==> config.mk <==
export PLATFORM = asap7
export DESIGN_NAME = local_port_injector
export DESIGN_NICKNAME = d
export VERILOG_FILES = /design/src/rtl/local_port_injector.sv
export SDC_FILE = /design/constraint.sdc
export NUM_CORES = 1
export LEC_CHECK = 0
export BUFFER_PORTS_ARGS = -buffer_cell BUFx2_ASAP7_75t_R
export CAP_MARGIN = 10
export CELL_PAD_IN_SITES_DETAIL_PLACEMENT = 1
export CELL_PAD_IN_SITES_GLOBAL_PLACEMENT = 1
export CORE_MARGIN = 2
export CORE_UTILIZATION = 40
export CORNER = WC
export CTS_BUF_LIST = BUFx2_ASAP7_75t_R BUFx4_ASAP7_75t_R BUFx8_ASAP7_75t_R
export CTS_CLUSTER_DIAMETER = 50
export DETAILED_ROUTE_END_ITERATION = 10
export PLACE_DENSITY_LB_ADDON = 0.1
export SLEW_MARGIN = 5
export SYNTH_ARGS = -nofsm -noshare
export SYNTH_HDL_FRONTEND = slang
export SYNTH_SLANG_ARGS = --single-unit
==> constraint.sdc <==
# times in ps, capacitances in fF
create_clock -name clock -period 1010 [get_ports clock]
set_input_delay 50.5 -clock clock [delete_from_list [all_inputs] [get_ports clock]]
set_output_delay 50.5 -clock clock [all_outputs]
set_load 1 [all_outputs]
==> src/rtl/local_port_injector.sv <==
// Transmit half of the PE network interface: turns a (target, size) command and a
// payload word stream into a Hermes packet on the router LOCAL port under credit flow.
module local_port_injector #(
  parameter int unsigned FLIT_WIDTH = 16,
  parameter int unsigned ADDR_WIDTH = 8,
  parameter int unsigned FIFO_DEPTH = 4
) (
  input  logic                  clock,
  input  logic                  reset,
  input  logic                  cmd_valid,
  output logic                  cmd_ready,
  input  logic [ADDR_WIDTH-1:0] cmd_target,
  input  logic [FLIT_WIDTH-1:0] cmd_size,
  input  logic                  pay_valid,
  output logic                  pay_ready,
  input  logic [FLIT_WIDTH-1:0] pay_data,
  output logic                  clock_tx,
  output logic                  tx,
  output logic [FLIT_WIDTH-1:0] data_out,
  input  logic                  credit_i,
  output logic                  busy,
  output logic                  pkt_done
);

  localparam int unsigned IDX_WIDTH = $clog2(FIFO_DEPTH);
  localparam int unsigned PTR_WIDTH = IDX_WIDTH + 1;

  localparam logic [2:0] IDLE    = 3'd0;
  localparam logic [2:0] HEADER  = 3'd1;
  localparam logic [2:0] SIZE    = 3'd2;
  localparam logic [2:0] PAYLOAD = 3'd3;
  localparam logic [2:0] DONE    = 3'd4;

  logic [2:0]            state;
  logic [2:0]            state_n;
  logic [FLIT_WIDTH-1:0] size_q;
  logic [FLIT_WIDTH-1:0] size_n;
  logic [FLIT_WIDTH-1:0] remaining;
  logic [FLIT_WIDTH-1:0] remaining_n;
  logic                  tx_n;
  logic [FLIT_WIDTH-1:0] data_n;

  logic [FLIT_WIDTH-1:0] fifo_mem [FIFO_DEPTH];
  logic [PTR_WIDTH-1:0]  wr_ptr;
  logic [PTR_WIDTH-1:0]  rd_ptr;
  logic [PTR_WIDTH-1:0]  wr_ptr_n;
  logic [PTR_WIDTH-1:0]  rd_ptr_n;
  logic [FLIT_WIDTH-1:0] fifo_head;
  logic                  fifo_empty;
  logic                  full_n;
  logic                  push;
  logic                  pop;
  logic                  xfer;
  logic                  accept;

  assign clock_tx   = clock;
  assign push       = pay_valid && pay_ready;
  assign accept     = cmd_valid && cmd_ready;
  assign xfer       = tx && credit_i;
  assign fifo_empty = (wr_ptr == rd_ptr);
  assign fifo_head  = fifo_mem[rd_ptr[IDX_WIDTH-1:0]];
  assign wr_ptr_n   = wr_ptr + PTR_WIDTH'(push);
  assign rd_ptr_n   = rd_ptr + PTR_WIDTH'(pop);

  // Fullness after this edge; pay_ready is registered from it so it is exact every cycle.
  assign full_n = (wr_ptr_n[IDX_WIDTH] != rd_ptr_n[IDX_WIDTH]) &&
                  (wr_ptr_n[IDX_WIDTH-1:0] == rd_ptr_n[IDX_WIDTH-1:0]);

  // Packet sequencer: next state, next flit on the wire, FIFO pop.
  always_comb begin
    state_n     = state;
    size_n      = size_q;
    remaining_n = remaining;
    tx_n        = tx;
    data_n      = data_out;
    pop         = 1'b0;
    case (state)
      IDLE: begin
        tx_n = 1'b0;
        if (accept) begin
          state_n = HEADER;
          size_n  = cmd_size;
          data_n  = FLIT_WIDTH'(cmd_target);
          tx_n    = 1'b1;
        end
      end
      HEADER: begin
        if (xfer) begin
          state_n = SIZE;
          data_n  = size_q;
        end
      end
      SIZE: begin
        if (xfer) begin
          if (size_q == '0) begin
            state_n = DONE;
            tx_n    = 1'b0;
          end else begin
            state_n     = PAYLOAD;
            remaining_n = size_q;
            tx_n        = !fifo_empty;
            pop         = !fifo_empty;
            if (!fifo_empty) begin
              data_n = fifo_head;
            end
          end
        end
      end
      PAYLOAD: begin
        if (xfer) begin
          if (remaining != '0) begin
            remaining_n = remaining - FLIT_WIDTH'(1);
          end
          if (remaining <= FLIT_WIDTH'(1)) begin
            state_n = DONE;
            tx_n    = 1'b0;
          end else begin
            tx_n = !fifo_empty;
            pop  = !fifo_empty;
            if (!fifo_empty) begin
              data_n = fifo_head;
            end
          end
        end else if (!tx && !fifo_empty) begin
          // Starved bubble ends: present the word that just arrived.
          pop    = 1'b1;
          tx_n   = 1'b1;
          data_n = fifo_head;
        end
      end
      DONE: begin
        state_n = IDLE;
        tx_n    = 1'b0;
      end
      default: begin
        state_n = IDLE;
        tx_n    = 1'b0;
      end
    endcase
  end

  always_ff @(posedge clock) begin
    if (!reset) begin
      state     <= IDLE;
      size_q    <= '0;
      remaining <= '0;
      tx        <= 1'b0;
      data_out  <= '0;
      wr_ptr    <= '0;
      rd_ptr    <= '0;
      cmd_ready <= 1'b0;
      pay_ready <= 1'b0;
      busy      <= 1'b0;
      pkt_done  <= 1'b0;
    end else begin
      state     <= state_n;
      size_q    <= size_n;
      remaining <= remaining_n;
      tx        <= tx_n;
      data_out  <= data_n;
      wr_ptr    <= wr_ptr_n;
      rd_ptr    <= rd_ptr_n;
      cmd_ready <= (state_n == IDLE);
      pay_ready <= !full_n;
      busy      <= (state_n == HEADER) || (state_n == SIZE) || (state_n == PAYLOAD);
      pkt_done  <= (state_n == DONE);
    end
  end

  // Payload storage; writes are gated by pay_ready, which is low throughout reset.
  always_ff @(posedge clock) begin
    if (push) begin
      fifo_mem[wr_ptr[IDX_WIDTH-1:0]] <= pay_data;
    end
  end

endmodule

Word level (Yosys, flattened, before mapping)
Memory sizes are Yosys's and may differ from the RTL's. A register that Yosys moved wholly into a read port is not among the register bits.
Cells that the tools add are included.

storage, ports and cells
  flip-flop bits (word level) = 62
  latch bits = 0
  RAM bits = 64
  ROM bits = 0
  bits of input ports = 45
  output and inout port bits = 22
  word-level logic and storage cells = 90
  memories kept = 1

cells by class
  $add $sub $neg = 3
  $mul = 0
  divide/modulo/power cells = 0
  order comparisons = 1
  equality and inequality tests = 18
  shifts and indexed selects = 0
  mux-type cells = 35
  bitwise logic cells = 1
  reductions and logical operators = 20

memories
  name      depth  width  rd ports  clocked after Yosys merged registers in  write ports  RTL line  text
  fifo_mem  4      16     1         1                                        1            43        logic [FLIT_WIDTH-1:0] fifo_mem [FIFO_DEPTH];

operators with widths
  cell                                                   number
  two-way mux 16 bit                                     12
  one-hot mux 16 bit (4 select lines)                    1
  one-hot mux 16 bit (2 select lines)                    1
  two-way mux 3 bit                                      6
  <= comparator 16 x 1 -> 1 bit (second input constant)  1
  logical NOT 16 bit                                     1
  nonzero test 16 bit                                    1
  subtractor 16 x 1 -> 16 bit (second input constant)    1
  == test 3 x 2 -> 1 bit (second input constant)         4
  inequality test 2 bit (second input constant)          6
  one-hot mux 3 bit (4 select lines)                     1
  two-way mux 1 bit                                      11
  AND reduction 7 bit                                    1
  adder 3 x 1 -> 3 bit                                   2
  == test 3 x 1 -> 1 bit (second input constant)         2
  logical NOT 3 bit                                      2
  inequality test 3 bit (second input constant)          2
  logical AND 1 bit                                      5
  AND reduction 5 bit                                    1
  one-hot mux 1 bit (4 select lines)                     1
  nonzero test 4 bit                                     1
  == test 3 bit                                          1
  == test 3 bit (second input constant)                  1
  logical NOT 1 bit                                      3
  other kinds (9)                                        10

Longest topological paths before layout
  word-level depth = 10
  mapped depth = 10
  gate-level depth less buffers = 7

==> summary.md <==
| Metric | Value |
|---|---|
| Post-synth ARST share | 0% |
| Largest net degree at the start of global routing | 51 |
| Period utilisation layout | 74.53% |
| RSZ-0062 raised after global routing | false |
| Post-CTS setup repair buffer count | 0 |
| CTS tree | built |
| Worst EP required | 1101 ps |
| Clock-pin transition on the worst setup and hold timing paths | 26 ps |
| Slowest stage delay, CP | 185 ps |
| Gate count after technology mapping | 772 |
| Mapped cell area | 95.41 µm² |
| Residual DRC | 0 |
| DR iter-0 viols | 167 |
| Synth warnings | 1 |
| Max rail drop VDD | 0.001357 V |
| First-pass GRT wire length | 3.475 mm |
| Worst Setup EP | data_out[15]$_SDFFE_PN0P_ |
| Worst-path cell chain | XNOR2x1 -> AND3x1 -> OA211x2 -> OR5x1 -> BUFx2 -> OR2x2 -> OA222x2 -> OA211x2 |
| CP arrival | 844 ps |
| # resized after CTS | 0 |
| Critical path depth | 8 |
| Synth top area share | 38.20% |
| Register area share after synthesis | 38.20% |
| DP HPWL | 1.585 mm |
| Die height | 19.44 µm |
| Full die area | 378.1 µm² |
| Htree depth | 4 |
| Critical R2R Launch | rd_ptr[1]$_SDFF_PN0_ |
| Most used cell, CP | OA211x2 |
| Grt ovf | 0 |
| Post-layout minimum cycle time | 752.8 ps |
| Core ar. | 232.7 µm² |
| Upper clock frequency limit | 1328 MHz |
| Critical Path Start | rd_ptr[1]$_SDFF_PN0_ |
| CP startpoint kind | flop |
| Critical Path Fanout Max | 37 |
| Clock Root Buffer | BUFx4 |
| Synth top area cells | DFFHQNx1, OA211x2, NAND2x1 |
| Setup TNS | 0 ps |
| Hold_buf cts | 51 |
| Crit Path Class | flop to flop |
| GPL Wtd Cong | 0.5600 |
| FF-to-FF End | data_out[15]$_SDFFE_PN0P_ |
| Detail Route Antenna Nets | 0 |
| Register bit count reported by yosys | 125 |
| Slew headroom | 19.25% |
| Global-route usage over all layers | 7.013% |
| Setup violators final | 0 |
| Max clock buf depth | 2 |
| CTS buffer count | 17 |
| DR vias | 6,810 |
| Initial Utilization | 41.00% |
| Clk Latency, worst-skew pair | 115 ps |
| Overall Power | 0.4232 mW |
| Status | complete, no violations |
| Largest area contributor in the netlist | DFFHQNx1 |
| Leakage | 1363 nW |
| Die width | 19.44 µm |
| Critical path's top delay family | simple AND/OR/NAND/NOR gates |
| # IOs | 67 |
| Layout area overhead | 13.40% |
| First-pass DRT Iterations | 4 |
| Buf+Inv Stages, Crit Path | 1 |
| PortBufs | 66 |
| Slowest cell on crit path | DFFHQNx3 |
| R2R cell count | 8 |
| WL/cell | 2.275 µm |
| Syn nets | 817 |
| Avg Cell Area, Syn | 0.1236 µm² |
| Maxcap violations | 0 |
| Main synth FF type | DFFHQNx1 |
| Antenna Cells | 0 |
| CP endpoint kind | flop |
| Flop2flop setup slack | 257 ps |
| Post-placement cell count | 889 |
| Nets | 894 |
| Yosys cell types | 36 |
| Share of cells above drive strength 1 | 38.75% |
| Final Hold Fails | 0 |
| Slew Limit Fails | 0 |
| Hold_ws | 6.959 ps |
| Worst slew pin tran | 258.4 ps |
| DR vias/cell | 6.992 |
| Hold Crit Class | primary input to flop |
| Routed wire length | 2.216 mm |
| Clock skew | 7.649 ps |
| Rows | 56 |
| Fin cells | 974 |
| Pwr Density | 3911 mW/mm² |
| Number of global-route vias before repair | 6,716 |
[power by group]
| group | internal [mW] | leakage, nW | switching, mW |
|---|---|---|---|
| clock | 0.0519 | 82.1 | 0.0554 |
| sequential | 0.162 | 367 | 0.0232 |
| combinational | 0.0684 | 914 | 0.0608 |
[sequential cells by signal (all words and copies together), names as in the netlist, 2 cells and up]
| name | count |
|---|---|
| data_out | 16 |
| remaining | 16 |
| size_q | 16 |
| wr_ptr | 3 |
| state | 2 |
| rd_ptr | 3 |
| fifo_mem | 64 |
[metal layers]
layer	global-route usage (%)	part of all wire, %	wire [µm]	up-vias
M7	0	0	0	-
M6	0	0	0	0
M5	1.732	2.4	53	0
M4	1.849	5.0	111	54
M3	14.69	51	1120	231
M2	15.60	42	930	3757
M1	-	-	-	2768
[cell usage after synthesis, types with 6 or more instances]
cell type / n
OR3x1: 25
AO21x1: 63
BUFx2: 63
AOI21x1: 7
OA211x2: 66
OR2x2: 7
OAI22x1: 14
OA21x2: 50
INVx1: 88
AND2x2: 33
OAI21x1: 17
AND3x1: 23
AND4x1: 6
NOR2x1: 47
DFFHQNx1: 125
AND5x1: 7
BUFx3: 8
NAND2x1: 83
[tightest hold or removal path, stage by stage]
cell	delay (ps)
BUFx2	23
BUFx2	35
AO21x1	34
[area by class of cell]
| class | instances | area, µm² |
|---|---|---|
| Fill cell | 1554 | 124.5 |
| Multi-Input combinational cell | 485 | 49.47 |
| Sequential cell | 125 | 36.48 |
| Timing Repair Buffer | 130 | 9.477 |
| Inverter | 89 | 3.907 |
| Tap cell | 112 | 3.266 |
| Clock buffer | 18 | 2.974 |
| Clock inverter | 15 | 2.624 |
[cell families (layout without fill, tap and decap cells)]
family                 after synthesis  in the layout  synth area share (%)
flip-flops                         125            125                 38.20
XOR/XNOR                             8              8                 1.375
AND/OR/NAND/NOR                    237            237                 22.40
AO/OA/AOI/OAI                      240            240                 28.07
buffers and inverters              162            252                 9.948
[cells in the final DEF (no fill, tap or decap), drive strengths merged, types with 5 or more instances in the layout]
master   instances
AND5             7
AOI21            7
OA211           66
BUF            148
CKINVDC          5
DFFHQN         125
OR3             25
AND4             6
OA21            50
OAI21           17
XNOR2            7
OAI22           14
AND3            23
INV             99
AND2            33
NOR2            47
OR2              7
NAND2           83
AO21            63
[stage by stage]
step / area, µm² / utilization, % / setup slack (ps)
2_1_floorplan: 95.41 / - / 429.9
3_3_place_gp: 98.81 / 42.46 / 281.1
3_5_place_dp: 98.81 / 42.46 / 262.8
4_1_cts: 108.1 / 46.43 / 260.1
5_1_grt: 108.2 / 46.50 / 240.6
6_report: 108.2 / 46.50 / 257.3
[worst min path at each step]
stage,slack [ps],cells after the start,to,startpoint
finish,7,3,pay_ready$_SDFF_PN0_,reset
CTS,0.6,3,fifo_mem[3][9]$_DFFE_PP_,pay_data[9]
floorplan,63,1,fifo_mem[0][12]$_DFFE_PP_,pay_data[12]
global placement,71,1,clock_tx,clock
global route,0.3,3,pay_ready$_SDFF_PN0_,reset
detailed placement,71,1,clock_tx,clock
(Power assumes the default switching activity.)
